### config.mk
export PLATFORM = asap7
export DESIGN_NAME = maquina_maluca
export DESIGN_NICKNAME = d
export VERILOG_FILES = /design/src/rtl/maquina_maluca.sv
export SDC_FILE = /design/constraint.sdc
export NUM_CORES = 1
export LEC_CHECK = 0
export BUFFER_PORTS_ARGS = -buffer_cell BUFx2_ASAP7_75t_R
export CAP_MARGIN = 20
export CORE_AREA = 1 1 5.1 5.3
export CORNER = TC
export DETAILED_ROUTE_END_ITERATION = 12
export DIE_AREA = 0 0 6.1 6.3
export PLACE_DENSITY = 0.52
export SETUP_SLACK_MARGIN = 2.0
export SYNTH_ARGS = -nofsm -noshare
export SYNTH_HDL_FRONTEND = slang
export SYNTH_SLANG_ARGS = --single-unit
### constraint.sdc
# times in ps, capacitances in fF
create_clock -name clk -period 370 [get_ports clk]
set_input_delay 74 -clock clk [delete_from_list [all_inputs] [get_ports clk]]
set_output_delay 74 -clock clk [all_outputs]
set_load 1 [all_outputs]
### src/rtl/maquina_maluca.sv
// -----------------------------------------------------------------------------
// maquina_maluca
// Sequencing FSM for an automatic coffee machine. A brew request seen in IDLE
// walks the machine through power-on, water check, optional reservoir fill,
// grind, filter, stir, lid and extraction, then back to IDLE. Every non-IDLE
// state lasts exactly one clock.
//
// An internal reservoir-full flag (agua_cheia_r) decides whether the fill step
// is taken. After a fill the flag stays set, so later brews skip the fill.
//
// Optional feature: define CONSUMO_AGUA_EN to clear the reservoir flag when
// leaving REALIZAR_EXTRACAO. With it defined, every brew cycle refills.
//
// Parameters:
//   AGUA_INICIAL - reset value of the reservoir-full flag (0 empty, 1 full)
//
// Ports:
//   clk   in   1  system clock, rising-edge active
//   rst   in   1  asynchronous active-high reset (state -> IDLE, flag reload)
//   start in   1  brew request, sampled only while in IDLE
//   state out  4  current state code, driven directly by the state register
// -----------------------------------------------------------------------------
module maquina_maluca #(
  parameter logic AGUA_INICIAL = 1'b0
) (
  input  logic       clk,
  input  logic       rst,
  input  logic       start,
  output logic [3:0] state
);

  // Fixed state encoding; codes 0 and 10-15 are unused and recover to IDLE.
  typedef enum logic [3:0] {
    IDLE                = 4'd1,
    LIGAR_MAQUINA       = 4'd2,
    VERIFICAR_AGUA      = 4'd3,
    ENCHER_RESERVATORIO = 4'd4,
    MOER_CAFE           = 4'd5,
    COLOCAR_NO_FILTRO   = 4'd6,
    PASSAR_AGITADOR     = 4'd7,
    TAMPAR              = 4'd8,
    REALIZAR_EXTRACAO   = 4'd9
  } state_t;

  state_t state_r;
  state_t state_nxt_s;
  logic   agua_cheia_r;
  logic   agua_cheia_nxt_s;

  // State register and reservoir flag; reset abandons any sequence in flight.
  always_ff @(posedge clk or posedge rst) begin
    if (rst) begin
      state_r      <= IDLE;
      agua_cheia_r <= AGUA_INICIAL;
    end else begin
      state_r      <= state_nxt_s;
      agua_cheia_r <= agua_cheia_nxt_s;
    end
  end

  // Next-state and next-flag logic.
  always_comb begin
    state_nxt_s      = IDLE;
    agua_cheia_nxt_s = agua_cheia_r;
    case (state_r)
      IDLE: begin
        if (start) begin
          state_nxt_s = LIGAR_MAQUINA;
        end else begin
          state_nxt_s = IDLE;
        end
      end
      LIGAR_MAQUINA: begin
        state_nxt_s = VERIFICAR_AGUA;
      end
      VERIFICAR_AGUA: begin
        if (agua_cheia_r) begin
          state_nxt_s = MOER_CAFE;
        end else begin
          state_nxt_s = ENCHER_RESERVATORIO;
        end
      end
      ENCHER_RESERVATORIO: begin
        // Return to the water check, which now sees a full reservoir.
        state_nxt_s      = VERIFICAR_AGUA;
        agua_cheia_nxt_s = 1'b1;
      end
      MOER_CAFE: begin
        state_nxt_s = COLOCAR_NO_FILTRO;
      end
      COLOCAR_NO_FILTRO: begin
        state_nxt_s = PASSAR_AGITADOR;
      end
      PASSAR_AGITADOR: begin
        state_nxt_s = TAMPAR;
      end
      TAMPAR: begin
        state_nxt_s = REALIZAR_EXTRACAO;
      end
      REALIZAR_EXTRACAO: begin
        state_nxt_s = IDLE;
`ifdef CONSUMO_AGUA_EN
        // Extraction uses up the reservoir; the next brew must refill.
        agua_cheia_nxt_s = 1'b0;
`else
        agua_cheia_nxt_s = agua_cheia_r;
`endif
      end
      default: begin
        // Unused code: recover to IDLE, leave the reservoir flag alone.
        state_nxt_s      = IDLE;
        agua_cheia_nxt_s = agua_cheia_r;
      end
    endcase
  end

  assign state = state_r;

endmodule

### asap7_excerpts/config.mk
# Excerpt of asap7/config.mk
# A value set with ?= is a default, which the design's own settings replace.
export DONT_USE_CELLS          = *x1p*_ASAP7* *xp*_ASAP7*
export DONT_USE_CELLS          += SDF* ICG*
export IO_PLACER_H             ?= M4
export IO_PLACER_V             ?= M5
export MIN_ROUTING_LAYER       ?= M2
export MIN_CLK_ROUTING_LAYER   ?= M4
export MAX_ROUTING_LAYER       ?= M7
### asap7_excerpts/tech.lef
# Excerpt of asap7/lef/asap7_tech_1x_201209.lef
LAYER M2
  TYPE ROUTING ;
  DIRECTION HORIZONTAL ;
  WIDTH 0.018 ;
  PITCH 0.045 0.036 ;
END M2
LAYER M3
  TYPE ROUTING ;
  DIRECTION VERTICAL ;
  PITCH 0.036 ;
  WIDTH 0.018 ;
END M3
LAYER M4
  TYPE ROUTING ;
  DIRECTION HORIZONTAL ;
  PITCH 0.048 ;
  WIDTH 0.024 ;
END M4
LAYER M5
  TYPE ROUTING ;
  DIRECTION VERTICAL ;
  PITCH 0.048 ;
  WIDTH 0.024 ;
END M5
LAYER M6
  TYPE ROUTING ;
  DIRECTION HORIZONTAL ;
  PITCH 0.064 ;
  WIDTH 0.032 ;
END M6
LAYER M7
  TYPE ROUTING ;
  DIRECTION VERTICAL ;
  PITCH 0.064 ;
  WIDTH 0.032 ;
  TYPE ROUTING ;
  DIRECTION VERTICAL ;
END M7
# Excerpt of asap7/lef/asap7sc7p5t_28_R_1x_220121a.lef
SITE asap7sc7p5t
  CLASS CORE ;
  SIZE 0.054 BY 0.270 ;
END asap7sc7p5t
### asap7_excerpts/setRC.tcl
# Excerpt of asap7/setRC.tcl
# kohm/um and fF/um, for estimates until the routed wires are extracted.
set_layer_rc -layer M2 -resistance 4.62311E-02 -capacitance 1.84542E-01
set_layer_rc -layer M3 -resistance 3.63251E-02 -capacitance 1.53955E-01
set_layer_rc -layer M4 -resistance 2.03083E-02 -capacitance 1.89434E-01
set_layer_rc -layer M5 -resistance 1.93005E-02 -capacitance 1.71593E-01
set_layer_rc -layer M6 -resistance 1.18619E-02 -capacitance 1.76146E-01
set_layer_rc -layer M7 -resistance 1.25311E-02 -capacitance 1.47030E-01
set_wire_rc -signal -resistance 3.23151E-02 -capacitance 1.73323E-01
set_wire_rc -clock -resistance 5.13971E-02 -capacitance 1.44549E-01
### asap7_excerpts/cells.lib
/* Parts of the Liberty data used for synthesis and timing (excerpt, values as in the source).
   Cells: for some kinds of gate, the type with the most total area after synthesis of the first
   run. It also covers part of the worst setup path after layout of the first run. Some of that
   path's arcs have their delay table, with only the index points near the path's slews and loads.
   Further tables are examples, with their first few index points only. Units and nominal
   conditions, the same in each file, are given once. Everything else is left out. */
/* asap7/lib/NLDM/asap7sc7p5t_AO_RVT_TT_nldm_211120.lib.gz */
library (asap7sc7p5t_AO_RVT_TT_nldm_211120) {
  delay_model : table_lookup;
  capacitive_load_unit (1,ff);
  leakage_power_unit : "1pW";
  time_unit : "1ps";
  voltage_unit : "1V";
  nom_temperature : 25;
  nom_voltage : 0.7;
  operating_conditions (PVT_0P7V_25C) {
    process : 1;
    temperature : 25;
    voltage : 0.7;
  }
  cell (AO21x1_ASAP7_75t_R) {
    area : 0.08748;
    leakage_power () {
      value : 121.333;
    }
    pin (Y) {
      direction : output;
      function : "(A1 * A2) + (B)";
    }
    pin (A1) {
      direction : input;
      capacitance : 0.556025;
      rise_capacitance : 0.556025;
      fall_capacitance : 0.547479;
    }
    pin (A2) {
      direction : input;
      capacitance : 0.57002;
      rise_capacitance : 0.57002;
      fall_capacitance : 0.56961;
    }
    pin (B) {
      direction : input;
      capacitance : 0.570737;
      rise_capacitance : 0.56451;
      fall_capacitance : 0.570737;
    }
  }
}
/* asap7/lib/NLDM/asap7sc7p5t_INVBUF_RVT_TT_nldm_220122.lib.gz */
library (asap7sc7p5t_INVBUF_RVT_TT_nldm_211120) {
  lu_table_template (delay_template_7x7_x1) {
    variable_1 : input_net_transition;
    variable_2 : total_output_net_capacitance;
  }
  cell (BUFx2_ASAP7_75t_R) {
    area : 0.0729;
    pin (Y) {
      direction : output;
      function : "A";
      timing () {
        related_pin : "A";
        timing_sense : positive_unate;
        timing_type : combinational;
        cell_rise (delay_template_7x7_x1) {
          index_1 ("10, 20, 40, 80");
          index_2 ("1.44, 2.88");
          values ( \
            "18.9382, 22.2233", \
            "22.2077, 25.515", \
            "27.6291, 31.04", \
            "34.9755, 38.488" \
          );
        }
      }
    }
    pin (A) {
      direction : input;
      capacitance : 0.534279;
      rise_capacitance : 0.534279;
      fall_capacitance : 0.53423;
    }
  }
  cell (INVx2_ASAP7_75t_R) {
    area : 0.05832;
    leakage_power () {
      value : 102.318;
    }
    pin (Y) {
      direction : output;
      function : "!A";
      timing () {
        related_pin : "A";
        timing_sense : negative_unate;
        timing_type : combinational;
        cell_rise (delay_template_7x7_x1) {
          index_1 ("20, 40, 80");
          index_2 ("1.44, 2.88, 5.76");
          values ( \
            "11.0707, 14.8192, 20.7805", \
            "14.8689, 20.0835, 27.8112", \
            "20.0249, 27.2426, 38.1003" \
          );
        }
      }
    }
    pin (A) {
      direction : input;
      capacitance : 1.19281;
      rise_capacitance : 1.19281;
      fall_capacitance : 1.19161;
    }
  }
}
/* asap7/lib/NLDM/asap7sc7p5t_OA_RVT_TT_nldm_211120.lib.gz */
library (asap7sc7p5t_OA_RVT_TT_nldm_211120) {
  cell (OA211x2_ASAP7_75t_R) {
    area : 0.11664;
    leakage_power () {
      value : 158.446;
    }
    pin (Y) {
      direction : output;
      function : "(A1 * B * C) + (A2 * B * C)";
    }
    pin (A1) {
      direction : input;
      capacitance : 0.488092;
      rise_capacitance : 0.483123;
      fall_capacitance : 0.488092;
    }
    pin (A2) {
      direction : input;
      capacitance : 0.516908;
      rise_capacitance : 0.516651;
      fall_capacitance : 0.516908;
    }
    pin (B) {
      direction : input;
      capacitance : 0.393812;
      rise_capacitance : 0.393812;
      fall_capacitance : 0.387549;
    }
    pin (C) {
      direction : input;
      capacitance : 0.404454;
      rise_capacitance : 0.404454;
      fall_capacitance : 0.395856;
    }
  }
}
/* asap7/lib/NLDM/asap7sc7p5t_SEQ_RVT_TT_nldm_220123.lib */
library (asap7sc7p5t_SEQ_RVT_TT_nldm_220123) {
  lu_table_template (delay_template_7x7) {
    variable_1 : input_net_transition;
    variable_2 : total_output_net_capacitance;
  }
  power_lut_template (passive_power_template_7x1) {
    variable_1 : input_transition_time;
  }
  cell (DFFASRHQNx1_ASAP7_75t_R) {
    area : 0.37908;
    leakage_power () {
      value : 288.555;
    }
    pin (QN) {
      direction : output;
      function : "IQN";
      timing () {
        related_pin : "CLK";
        timing_sense : non_unate;
        timing_type : rising_edge;
        cell_fall (delay_template_7x7) {
          index_1 ("5, 10, 20, 40");
          index_2 ("5.76, 11.52");
          values ( \
            "80.6453, 102.26", \
            "82.3745, 103.994", \
            "85.7377, 107.359", \
            "91.4094, 113.046" \
          );
        }
      }
    }
    pin (CLK) {
      direction : input;
      capacitance : 0.462899;
      rise_capacitance : 0.462899;
      fall_capacitance : 0.461096;
      internal_power () {
        when : "(!D * !RESETN * !SETN * !QN)";
        rise_power (passive_power_template_7x1) {
          index_1 ("5, 10");
          values ( \
            "0.267014, 0.264108" \
          );
        }
      }
    }
    pin (D) {
      direction : input;
      capacitance : 0.561679;
      rise_capacitance : 0.561679;
      fall_capacitance : 0.558755;
    }
    pin (RESETN) {
      direction : input;
      capacitance : 0.73979;
      rise_capacitance : 0.73979;
      fall_capacitance : 0.737324;
    }
    pin (SETN) {
      direction : input;
      capacitance : 1.07945;
      rise_capacitance : 1.07724;
      fall_capacitance : 1.07945;
    }
    ff (IQN,IQNN) {
      clear : "!SETN";
      clocked_on : "CLK";
      next_state : "!D";
      preset : "!RESETN";
    }
  }
}
/* asap7/lib/NLDM/asap7sc7p5t_SIMPLE_RVT_TT_nldm_211120.lib.gz */
library (asap7sc7p5t_SIMPLE_RVT_TT_nldm_211120) {
  power_lut_template (power_template_7x7_x1) {
    variable_1 : input_transition_time;
    variable_2 : total_output_net_capacitance;
  }
  cell (AND4x2_ASAP7_75t_R) {
    area : 0.11664;
    leakage_power () {
      value : 141.391;
    }
    pin (Y) {
      direction : output;
      function : "(A * B * C * D)";
      internal_power () {
        related_pin : "D";
        rise_power (power_template_7x7_x1) {
          index_1 ("5, 10, 20");
          index_2 ("1.44, 2.88, 5.76");
          values ( \
            "0.167477, 0.171733, 0.177821", \
            "0.165327, 0.168384, 0.17519", \
            "0.160702, 0.164103, 0.170837" \
          );
        }
      }
    }
    pin (A) {
      direction : input;
      capacitance : 0.594102;
      rise_capacitance : 0.593134;
      fall_capacitance : 0.594102;
    }
    pin (B) {
      direction : input;
      capacitance : 0.551155;
      rise_capacitance : 0.551155;
      fall_capacitance : 0.540222;
    }
    pin (C) {
      direction : input;
      capacitance : 0.548683;
      rise_capacitance : 0.548683;
      fall_capacitance : 0.536434;
    }
    pin (D) {
      direction : input;
      capacitance : 0.565816;
      rise_capacitance : 0.565816;
      fall_capacitance : 0.553128;
    }
  }
}
======== Yosys cells after proc, flatten, opt, wreduce, memory -nomap -nowiden ========
Cells that the tools add are included.
storage, ports and cells
  register bits after elaboration ......... 5
  bits in latches ......................... 0
  bits in writable memories ............... 0
  bits in read-only memories .............. 0
  input bits .............................. 3
  word-level logic and storage cells ...... 14
  memories ................................ 0
cells by class
  add/sub/neg operators ................... 0
  multipliers ............................. 0
  divide/modulo/power cells ............... 0
  $lt $le $gt $ge ......................... 0
  equal/unequal tests ..................... 8
  shift-type cells ........................ 0
  muxes and demuxes ....................... 3
  bitwise operators ....................... 0
  reductions and logical operators ........ 1
operator list
  kind                number
  $pmux 4 s7          1
  $eq 4x3->1 const B  4
  $eq 4x2->1 const B  2
  $eq 4x1->1 const B  1
  $eq 4x4->1 const B  1
  $mux 2              1
  $reduce_or 2->1     1
  $mux 1              1

======== Logic depth before layout (Yosys ltp) ========
Gate-level depths: netlist of the first run.
  depth after elaboration ................. 3
  depth in mapped cells ................... 3
  gate-level depth less buffers ........... 3

======== Worst setup path before layout of the first run ========
Ideal clock, no wire load.
  path kind ............................... register to output
  start point ............................. register state_r[1], in the netlist state[1]
  end point ............................... output port state[1]
  arrival time ............................ 96.2 ps
  path slack .............................. 199.8 ps
  cell stages (with the launch flop) ...... 2
  cells stage by stage .................... DFFASRHQNx1 > INVx2
RTL lines
  element                 line  text
  from (decl)             45    state_t state_r;
  from (signal assigned)  56    state_r <= state_nxt_s;
  to (decl)               29    output logic [3:0] state
No word-level cell between the ends.

======== Worst setup path in the final report of the first run ========
  start point ............................. register state_r[1], in the netlist state[1]
  end point ............................... output port state[1]
No word-level cell between the ends.

======== Cells and area after synthesis of the first run, for the excerpt's cell types ========
instances and area
  cell             number  total area (µm²)
  DFFASRHQNx1      5       1.895
  AND4x2           2       0.233
  INVx2            4       0.233
  OA211x2          2       0.233
  AO21x1           2       0.175
  other types (9)  12      1.006
  all cells        27      3.776

======== Worst setup path after layout of the first run, arc by arc ========
With extracted wires. A load is pins plus wire; the timer also models wire resistance, so a delay can differ from the table's value at that load.
start of the path
  path kind ............................... register to output
  launch clock arrival .................... 36.2 ps
arc by arc
  cell         timing arc  edges       input wire delay (ps)  slew at the input (ps)  output load (fF)  arc delay (ps)  arrival at the output (ps)
  DFFASRHQNx1  CLK->QN     rise->fall  0.0                    13.7                    5.98              84.1            120.3
  INVx2        A->Y        fall->rise  0.4                    59.4                    1.91              19.4            140.1
  BUFx2        A->Y        rise->rise  0.0                    22.5                    1.18              22.3            162.4
end of the path
  arrival time ............................ 162.5 ps
  required time ........................... 296.0 ps
  path slack .............................. 133.5 ps

==> metrics.md, run 1 <==
| Metric | Value |
|---|---|
| First-pass GRT wire length | `122 µm` |
| Synth Warn # | `1` |
| Dpl hpwl | `59.30 µm` |
| Slew Viols, Final | `0` |
| Data arrival, critical path | `162 ps` |
| Post-synthesis async set-or-reset flop share | `100.0%` |
| Post-Syn Area | `3.776 µm²` |
| Cell taking the most area after synthesis | `DFFASRHQNx1` |
| Peak supply drop | `2.438 mV` |
| Reg clk slew, reported paths | `14 ps` |
| Most used DFF post-synth | `DFFASRHQNx1` |
| Layout cell share with drive strength beyond 1 | `53.66%` |
| Cells after Synth | `27` |
| # diodes | `0` |
| # nets final | `45` |
| Starting Density | `23.02%` |
| Max-Cap Viols | `0` |
| # DRC | `0` |
| Yosys cell types | `14` |
| Setup TNS | `0 ps` |
| CP delay by family, top | `flip-flops` |
| Worst rel slew slack | `79.09%` |
| DR vias | `284` |
| WL final | `74 µm` |
| Site Rows | `15` |
| Post-route ant nets | `0` |
| CTS Sinks | `5` |
| Clock Skew | `1.627 ps` |
| Synth top area cells | `DFFASRHQNx1 50%, AND4x2 6.2%, INVx2 6.2%` |
| Fmax | `4229 MHz` |
| CP max stage delay | `84 ps` |
| # port buffers | `6` |
| Critical Path End Type | `output port` |
| Core ar. | `16.40 µm²` |
| Area delta synth->final | `47.11%` |
| Dpl cells | `67` |
| HP Class | `in2async` |
| Clk Latency, worst-skew pair | `36 ps` |
| Num CTS Buffers | `3` |
| Register Area | `1.895 µm²` |
| Count leader, synth | `DFFASRHQNx1` |
| Die X | `6.100 µm` |
| CTS H-tree depth | `1` |
| Seq/Total Area, Yosys | `50.19%` |
| Setup bufs post-CTS | `0` |
| CP Max Fanout | `7` |
| Gp weighted congestion | `0.4656` |
| DRT Pass-1 Iters | `1` |
| Grt ovf | `0` |
| Slew @ Worst Pin | `66.90 ps` |
| Slowest-stage cell, CP | `DFFASRHQNx1` |
| Vias in the first global route | `267` |
| P_leak | `3.217 nW` |
| Critical path class | `reg2out` |
| Largest net degree at the start of global routing | `8` |
| Total die area | `38.43 µm²` |
| Global Route Usage Sum | `2.793%` |
| TritonCTS clock tree | `built` |
| Post-CTS sizing | `0` |
| Footprint of the multi-input gates | `1.516 µm²` |
| Fin crit share | `63.91%` |
| Total I/O pin count | `7` |
| Cts hold-fix bufs | `0` |
| PD cells | `19,490 mW/mm²` |
| DR iter-0 viols | `0` |
| Worst EP required | `296 ps` |
| Die Y-Extent | `6.300 µm` |
| Mapped Avg Cell Area | `0.1399 µm²` |
| Via-per-instance ratio | `4.000` |
| WP buf/inv | `2` |
| Final Hold Fails | `0` |
| Final setup viols | `0` |
| Status | `completed` |
| Post-synthesis sequential element count | `5` |
| CP cell instances | `INVx2, BUFx2` |
| DR WL/cell | `1.042 µm` |
| Clk buf depth | `2` |
| Root Buffer | `BUFx2` |
| Final cell count without fillers | `71` |
| Top cells by count, synth | `5 x DFFASRHQNx1, 4 x INVx2` |
| Share of the synthesized area in the top cell type | `50.19%` |
| RSZ-0062 raised after global routing | `no` |
| # fillers | `93` |
| Startpoint types | `register` |
| Crit path time final | `236.5 ps` |
per-stage QoR:
step	power, mW	area, µm²	worst slack [ps]	util (%)	hold slack, ps
after floorplan	0.07845	3.951	199.8	-	64.12
after global placement	0.09043	5.263	174.2	32.09	72.18
after detailed placement	0.09063	5.263	174.3	32.09	72.93
after CTS	0.1087	5.555	133.4	33.87	46.07
after global routing	0.1124	5.555	127.4	33.87	45.73
final	0.1082	5.555	133.5	33.87	44.77
metal layers:
| metal | vias up | wire length (µm) | track usage (%) |
|---|---|---|---|
| M7 | - | 0 | 0 |
| M6 | 0 | 0 | 0 |
| M1 | 109 | - | - |
| M4 | 7 | 4 | 1.032 |
| M5 | 0 | 6 | 3.156 |
| M3 | 13 | 34 | 4.394 |
| M2 | 155 | 29 | 5.470 |
layout make-up:
| class | count | share of cell area, % |
|---|---|---|
| Tie cell | 5 | 3.937 |
| Tap cell | 30 | 15.75 |
| Inverter | 6 | 5.774 |
| Sequential cell | 5 | 34.12 |
| Clock buffer | 4 | 5.249 |
| Timing Repair Buffer | 6 | 7.874 |
| Multi-Input combinational cell | 15 | 27.30 |
final timing paths:
path | from | to | slack (ps) | cells past startpoint
worst max-delay path | state[1] | state[1] | 134 | 2
min in group clk | agua_cheia_r | agua_cheia_r | 72 | 2
worst min-delay path | rst | state[2] | 45 | 2
worst min register to register | agua_cheia_r | agua_cheia_r | 72 | 2
max in group asynchronous | rst | state[0] | 292 | 2
worst max register to register | state[1] | state[3] | 197 | 3
cell usage in the layout (no fill, tap or decap), drive strengths merged:
| cell | instances |
|---|---|
| INV | 6 |
| OA21 | 1 |
| AND4 | 2 |
| TIEHI | 5 |
| NAND2 | 1 |
| BUF | 10 |
| AND3 | 1 |
| AO21 | 2 |
| NOR2 | 2 |
| XOR2 | 1 |
| OR2 | 2 |
| OR3 | 1 |
| DFFASRHQN | 5 |
| OA211 | 2 |
worst reg2reg max path, stage delays in order (launching register included):
cell	delay (ps)
DFFASRHQNx1	84
NOR2x1	26
AND3x1	27
OR2x2	18
registers in the layout, indices dropped and copies added (netlist names):
| name | cells |
|---|---|
| agua_cheia_r | 1 |
| state | 4 |
cell families (layout without fill, tap and decap cells):
logic type	count (synthesis)	after routing	share of synthesized area, %
DFF	5	5	50.19
xor gates and xnor gates	1	1	4.247
buffers and inverters	6	16	8.494
other	1	5	1.158
and+or+nand+nor	9	9	22.39
AOI/OAI and AO/OA	5	5	13.51
report_power, final:
group	switching (mW)	leakage, nW	internal, mW	total [mW]
logic	0.0200	2.05	0.0290	0.0490
clock network	0.00733	0.273	0.0108	0.0182
registers	0.0122	0.897	0.0289	0.0411
total	0.0394	3.22	0.0688	0.108
(Power assumes the default switching activity.)
==> inputs of run 2 (changes only) <==
--- a/config.mk
+++ b/config.mk
@@ -11,7 +11,7 @@
 export CORNER = TC
 export DETAILED_ROUTE_END_ITERATION = 12
 export DIE_AREA = 0 0 6.1 6.3
-export PLACE_DENSITY = 0.52
+export PLACE_DENSITY = 0.53
 export SETUP_SLACK_MARGIN = 2.0
 export SYNTH_ARGS = -nofsm -noshare
 export SYNTH_HDL_FRONTEND = slang
==> constraint.sdc (replaced) <==
# times in ps, capacitances in fF
create_clock -name clk -period 205 [get_ports clk]
set_input_delay 41 -clock clk [delete_from_list [all_inputs] [get_ports clk]]
set_output_delay 41 -clock clk [all_outputs]
set_load 1 [all_outputs]
==> metrics.md, run 2 (same netlist as run 1, synthesis figures left out) <==
| Metric | Value |
|---|---|
| Status | `completed (unchanged)` |
| Setup slack after placement | `36.36 ps (was 174.3 ps)` |
| RSZ-0062 raised after global routing | `no (unchanged)` |
| CTS H-tree depth | `1 (unchanged)` |
| Vias in the first global route | `282 (was 267)` |
| Num CTS Buffers | `3 (unchanged)` |
| Crit path time final | `197.0 ps` |
| Site Rows | `15 (unchanged)` |
| Largest register FFs | `4 (unchanged)` |
| TritonCTS clock tree | `built (unchanged)` |
| Die X | `6.100 µm (unchanged)` |
| # port buffers | `6 (unchanged)` |
| # diodes | `0 (unchanged)` |
| First-pass GRT wire length | `111 µm (was 122 µm)` |
| P_leak | `3.320 nW (was 3.217 nW)` |
| Commonest non-fill, non-tap cells in the layout | `10 x BUFx2, 5 x DFFASRHQNx1, 5 x TIEHIx1 (unchanged)` |
| # DRC | `0 (unchanged)` |
| Pint | `0.1277 mW (was 0.06880 mW)` |
| Post-CTS sizing | `0 (unchanged)` |
| Max-Cap Viols | `0 (unchanged)` |
| Core Util, Final | `34.40% (was 33.87%)` |
| Total die area | `38.43 µm² (unchanged)` |
| DR vias | `271 (was 284)` |
| # nets final | `46 (was 45)` |
| Worst rel slew slack | `81.31% (was 79.09%)` |
| Most common cell after layout, fill and taps aside | `BUFx2 (unchanged)` |
| Startpoint types | `register (unchanged)` |
| Root Buffer | `BUFx2 (unchanged)` |
| Total I/O pin count | `7 (unchanged)` |
| Clock power share | `15.7% (was 16.8%)` |
| Slew @ Worst Pin | `59.81 ps (was 66.90 ps)` |
| Worst EP required | `164 ps (was 296 ps)` |
| WL final | `65 µm (was 74 µm)` |
| CP Max Fanout | `6 (was 7)` |
| # fillers | `88 (was 93)` |
| Critical Path End Type | `output port (unchanged)` |
| Fin crit share | `96.11%` |
| HP Class | `in2async (unchanged)` |
| Placed Area | `5.263 µm² (unchanged)` |
| WP buf/inv | `2 (unchanged)` |
| Post-layout instance area | `5.642 µm² (was 5.555 µm²)` |
| Gp weighted congestion | `0.4578 (was 0.4656)` |
| Grt ovf | `0 (unchanged)` |
| Area delta synth->final | `49.43% (was 47.11%)` |
| Peak supply drop | `5.121 mV (was 2.438 mV)` |
| Critical path class | `reg2out (unchanged)` |
| Clk Latency, worst-skew pair | `35 ps (was 36 ps)` |
| Layout cell share with drive strength beyond 1 | `54.76% (was 53.66%)` |
| CP cell instances | `INVx2, BUFx2 (unchanged)` |
| Global Route Usage Sum | `2.641% (was 2.793%)` |
| CP max stage delay | `80 ps (was 84 ps)` |
| Switching Fraction | `35.06% (was 36.43%)` |
| Final setup viols | `0 (unchanged)` |
| Setup TNS | `0 ps (unchanged)` |
| Core ar. | `16.40 µm² (unchanged)` |
| DR iter-0 viols | `0 (unchanged)` |
| Dpl hpwl | `50.60 µm (was 59.30 µm)` |
| Data arrival, critical path | `156 ps (was 162 ps)` |
| Clk buf depth | `2 (unchanged)` |
| PD cells | `34,850 mW/mm² (was 19,490 mW/mm²)` |
| NetSw | `0.06894 mW (was 0.03944 mW)` |
| Slowest-stage cell, CP | `DFFASRHQNx1 (unchanged)` |
| Via-per-instance ratio | `3.764 (was 4.000)` |
| Fmax | `5076 MHz` |
| Slew Viols, Final | `0 (unchanged)` |
| CTS Sinks | `5 (unchanged)` |
| Clock Skew | `1.592 ps (was 1.627 ps)` |
| DRT Pass-1 Iters | `1 (unchanged)` |
| Starting Density | `23.02% (unchanged)` |
| CP delay by family, top | `flip-flops (unchanged)` |
| Sequential fraction of design power | `35.0% (was 38.0%)` |
| Die Y-Extent | `6.300 µm (unchanged)` |
| Post-route ant nets | `0 (unchanged)` |
| Largest net degree at the start of global routing | `8 (unchanged)` |
| Final Hold Fails | `0 (unchanged)` |
| Worst setup margin | `7.979 ps (was 133.5 ps)` |
| Logic pwr share | `49.3% (was 45.3%)` |
| Reg clk slew, reported paths | `12 ps (was 14 ps)` |
| DR WL/cell | `0.9028 µm (was 1.042 µm)` |
==> run 2: cell types whose count changed in the layout (fill, tap and decap cells not counted), sizes merged <==
cell	previous run	this run
BUF	10	11
==> run 2: worst register-to-register path, stage delays in order (launching register included) <==
cell and delay (ps):
DFFASRHQNx1 63, BUFx3 30, NOR2x1 16, AND3x1 27
OR2x2 19
==> run 2: path summary, 6_finish.rpt <==
kind,start,endpoint,slack (ps),cells after the start
max reg2reg,state[1],state[3],34,4
min,rst,state[1],14,2
min in group clk,start,state[1],51,3
max in group asynchronous,rst,state[0],160,2
max,state[0],state[0],8,2
min reg2reg,agua_cheia_r,agua_cheia_r,72,2
==> run 2: final cells by class <==
type | count | area [µm²] | area share, %
well taps | 30 | 0.8748 | 15.50
repair buffers | 7 | 0.5249 | 9.302
multi-input cells | 15 | 1.516 | 26.87
clock buffers | 4 | 0.2916 | 5.168
tie cells | 5 | 0.2187 | 3.876
flip-flops and latches | 5 | 1.895 | 33.59
inverters | 6 | 0.3208 | 5.685
==> run 2: power by group through the flow <==
stage                     sequential [mW]  clock (mW)  combinational [mW]
after CTS                          0.0736      0.0314              0.0887
after global placement             0.0745           0              0.0886
after global routing               0.0700      0.0322               0.103
after floorplan                    0.0719           0              0.0697
final                              0.0688      0.0309              0.0969
after detailed placement           0.0744           0              0.0879
==> run 2: what timing repair did <==
item / CTS / global route
endpoints found under the setup margin: 0 / 1
setup buffers: 0 / 1
hold buffers: 0 / 0
hold endpoints to repair: 0 / 0
==> run 2: through the flow <==
stage | hold WS, ps | total power, mW | std cells
global placement | 51.47 | 0.1631 | 67
floorplan | 31.12 | 0.1416 | 31
finish | 13.77 | 0.1966 | 72
CTS | 13.24 | 0.1937 | 71
global route | 14.17 | 0.2053 | 72
detailed placement | 51.41 | 0.1623 | 67
==> run 2: routing by layer <==
metal	vias to the layer above	wire length, µm	global-route usage, %
M1	111	-	-
M2	141	23	4.555
M3	14	27	3.824
M4	5	7	2.638
M5	0	6	2.503
M6	0	0	0
M7	-	0	0
==> inputs of run 3 (changes only) <==
--- a/config.mk
+++ b/config.mk
@@ -7,11 +7,12 @@
 export LEC_CHECK = 0
 export BUFFER_PORTS_ARGS = -buffer_cell BUFx2_ASAP7_75t_R
 export CAP_MARGIN = 20
-export CORE_AREA = 1 1 5.1 5.3
+export CORE_AREA = 2 2 6.1 6.3
 export CORNER = TC
 export DETAILED_ROUTE_END_ITERATION = 12
-export DIE_AREA = 0 0 6.1 6.3
-export PLACE_DENSITY = 0.53
+export DIE_AREA = 0 0 8.1 8.3
+export GPL_TIMING_DRIVEN = 0
+export PLACE_DENSITY = 0.41
 export SETUP_SLACK_MARGIN = 2.0
 export SYNTH_ARGS = -nofsm -noshare
 export SYNTH_HDL_FRONTEND = slang
==> metrics.md, run 3 (same netlist as run 1, synthesis figures left out) <==
| Metric | Value |
|---|---|
| Starting Density | `23.33% (was 23.02%)` |
| Data arrival, critical path | `152 ps (was 156 ps)` |
| Cts hold-fix bufs | `0 (unchanged)` |
| DR WL/cell | `1.135 µm (was 0.9028 µm)` |
| Critical path destination | `state[2] (was state[0])` |
| # DRC | `0 (unchanged)` |
| # port buffers | `6 (unchanged)` |
| Crit path time final | `193.0 ps (was 197.0 ps)` |
| Critical path class | `reg2out (unchanged)` |
| Slew @ Worst Pin | `45.24 ps (was 59.81 ps)` |
| Reg-to-Reg End | `state[3] (unchanged)` |
| Fmax | `5182 MHz (was 5076 MHz)` |
| Total die area | `67.23 µm² (was 38.43 µm²)` |
| # fillers | `87 (was 88)` |
| Root Buffer | `BUFx2 (unchanged)` |
| Commonest non-fill, non-tap cells in the layout | `10 x BUFx2, 5 x DFFASRHQNx1, 5 x TIEHIx1 (unchanged)` |
| Setup slack after placement | `34.90 ps (was 36.36 ps)` |
| Worst setup startpoint | `state[2] (was state[0])` |
| Slowest-stage cell, CP | `DFFASRHQNx1 (unchanged)` |
| Largest net degree at the start of global routing | `7 (was 8)` |
| TritonCTS clock tree | `built (unchanged)` |
| CTS Sinks | `5 (unchanged)` |
| Die X | `8.100 µm (was 6.100 µm)` |
| Gp weighted congestion | `0.4828 (was 0.4578)` |
| Core ar. | `16.18 µm² (was 16.40 µm²)` |
| DR vias | `276 (was 271)` |
| PD cells | `35,510 mW/mm² (was 34,850 mW/mm²)` |
| CP cell instances | `INVx2, BUFx2 (unchanged)` |
| Total I/O pin count | `7 (unchanged)` |
| FF-to-FF path depth | `4 (unchanged)` |
| Site Rows | `15 (unchanged)` |
| Fin crit share | `94.13% (was 96.11%)` |
| Reg-to-Reg Start | `state[0] (was state[1])` |
| Setup TNS | `0 ps (unchanged)` |
| Peak supply drop | `5.465 mV (was 5.121 mV)` |
| Reg clk slew, reported paths | `12 ps (about the same)` |
| Slew Viols, Final | `0 (unchanged)` |
| Worst rel slew slack | `85.86% (was 81.31%)` |
| M3 wire length | `35 µm (was 27 µm)` |
| M4 WL | `8 µm (was 7 µm)` |
| Clock Skew | `1.753 ps (was 1.592 ps)` |
| # nets final | `48 (was 46)` |
| WL final | `84 µm (was 65 µm)` |
| M2 WL | `33 µm (was 23 µm)` |
| HP Class | `in2async (unchanged)` |
| Area delta synth->final | `54.06% (was 49.43%)` |
| CTS H-tree depth | `1 (unchanged)` |
| Dpl hpwl | `64.90 µm (was 50.60 µm)` |
| Core Util, Final | `35.95% (was 34.40%)` |
| RSZ-0062 raised after global routing | `no (unchanged)` |
| Clk buf depth | `2 (unchanged)` |
| Final setup viols | `0 (unchanged)` |
| Post-CTS sizing | `0 (unchanged)` |
| Setup bufs post-CTS | `2 (was 0)` |
| Critical Path End Type | `output port (unchanged)` |
| Layout cell share with drive strength beyond 1 | `56.82% (was 54.76%)` |
| Worst EP required | `164 ps (about the same)` |
| DR iter-0 viols | `13 (was 0)` |
| R2R setup slack | `30 ps (was 34 ps)` |
| CP Max Fanout | `5 (was 6)` |
| P_leak | `3.536 nW (was 3.320 nW)` |
| Status | `completed (unchanged)` |
| Max-Cap Viols | `0 (unchanged)` |
| Vias in the first global route | `309 (was 282)` |
| First-pass GRT wire length | `138 µm (was 111 µm)` |
| # diodes | `0 (unchanged)` |
| DRT Pass-1 Iters | `2 (was 1)` |
| Most common cell after layout, fill and taps aside | `BUFx2 (unchanged)` |
| Grt ovf | `0 (unchanged)` |
| Final Hold Fails | `0 (unchanged)` |
| CP max stage delay | `71 ps (was 80 ps)` |
| Num CTS Buffers | `3 (unchanged)` |
| Global Route Usage Sum | `1.745% (was 2.641%)` |
| Via-per-instance ratio | `3.730 (was 3.764)` |
| Largest register FFs | `4 (unchanged)` |
| Startpoint types | `register (unchanged)` |
| Post-route ant nets | `0 (unchanged)` |
| Clk Latency, worst-skew pair | `35 ps (about the same)` |
| Worst setup margin | `12.04 ps (was 7.979 ps)` |
| Die Y-Extent | `8.300 µm (was 6.300 µm)` |
run 3: cell types whose count changed in the layout (fill, tap and decap cells not counted), sizes merged:
cell,delta
BUF,+2
run 3: per-layer routing:
metal | share of wire (%) | global-route usage [%]
M3 | 42 | 2.786
M7 | 0 | 0
M6 | 0 | 0
M5 | 7.1 | 1.929
M4 | 9.5 | 1.020
M2 | 39 | 3.067
run 3: worst min path at each step:
stage	slack (ps)	cells after the start	startpoint	to
final	12	2	rst	agua_cheia_r
after detailed placement	51	2	rst	agua_cheia_r
after floorplan	31	1	rst	agua_cheia_r
after global routing	11	2	rst	state[1]
after CTS	13	2	rst	agua_cheia_r
after global placement	51	2	rst	state[2]
run 3: power by group:
| group | total, mW | switching (mW) | internal (mW) |
|---|---|---|---|
| sequential | 0.0655 | 0.0133 | 0.0522 |
| combinational | 0.110 | 0.0474 | 0.0626 |
| clock | 0.0310 | 0.0115 | 0.0195 |
| total | 0.207 | 0.0722 | 0.134 |
run 3: cell type report:
type	instances	area [µm²]	area share, %
tap	30	0.8748	15.04
clock buffer	4	0.2916	5.013
multi-input combinational	15	1.516	26.07
inverter	6	0.3208	5.514
timing repair buffer	9	0.6998	12.03
sequential	5	1.895	32.58
tie	5	0.2187	3.759
run 3: metrics by stage:
stage	power (mW)	hold slack [ps]	instance area (µm²)	cells
CTS	0.2042	12.75	5.730	73
detailed placement	0.1644	51.13	5.263	67
finish	0.2066	12.44	5.817	74
global route	0.2165	11.42	5.817	74
global placement	0.1636	50.89	5.263	67
floorplan	0.1416	31.12	3.951	31
run 3: critical path, delay by kind of cell, from the launching register on:
| family | cells | cell delay, ps |
|---|---|---|
| buf+inv | 2 | 45 |
| flops | 1 | 71 |
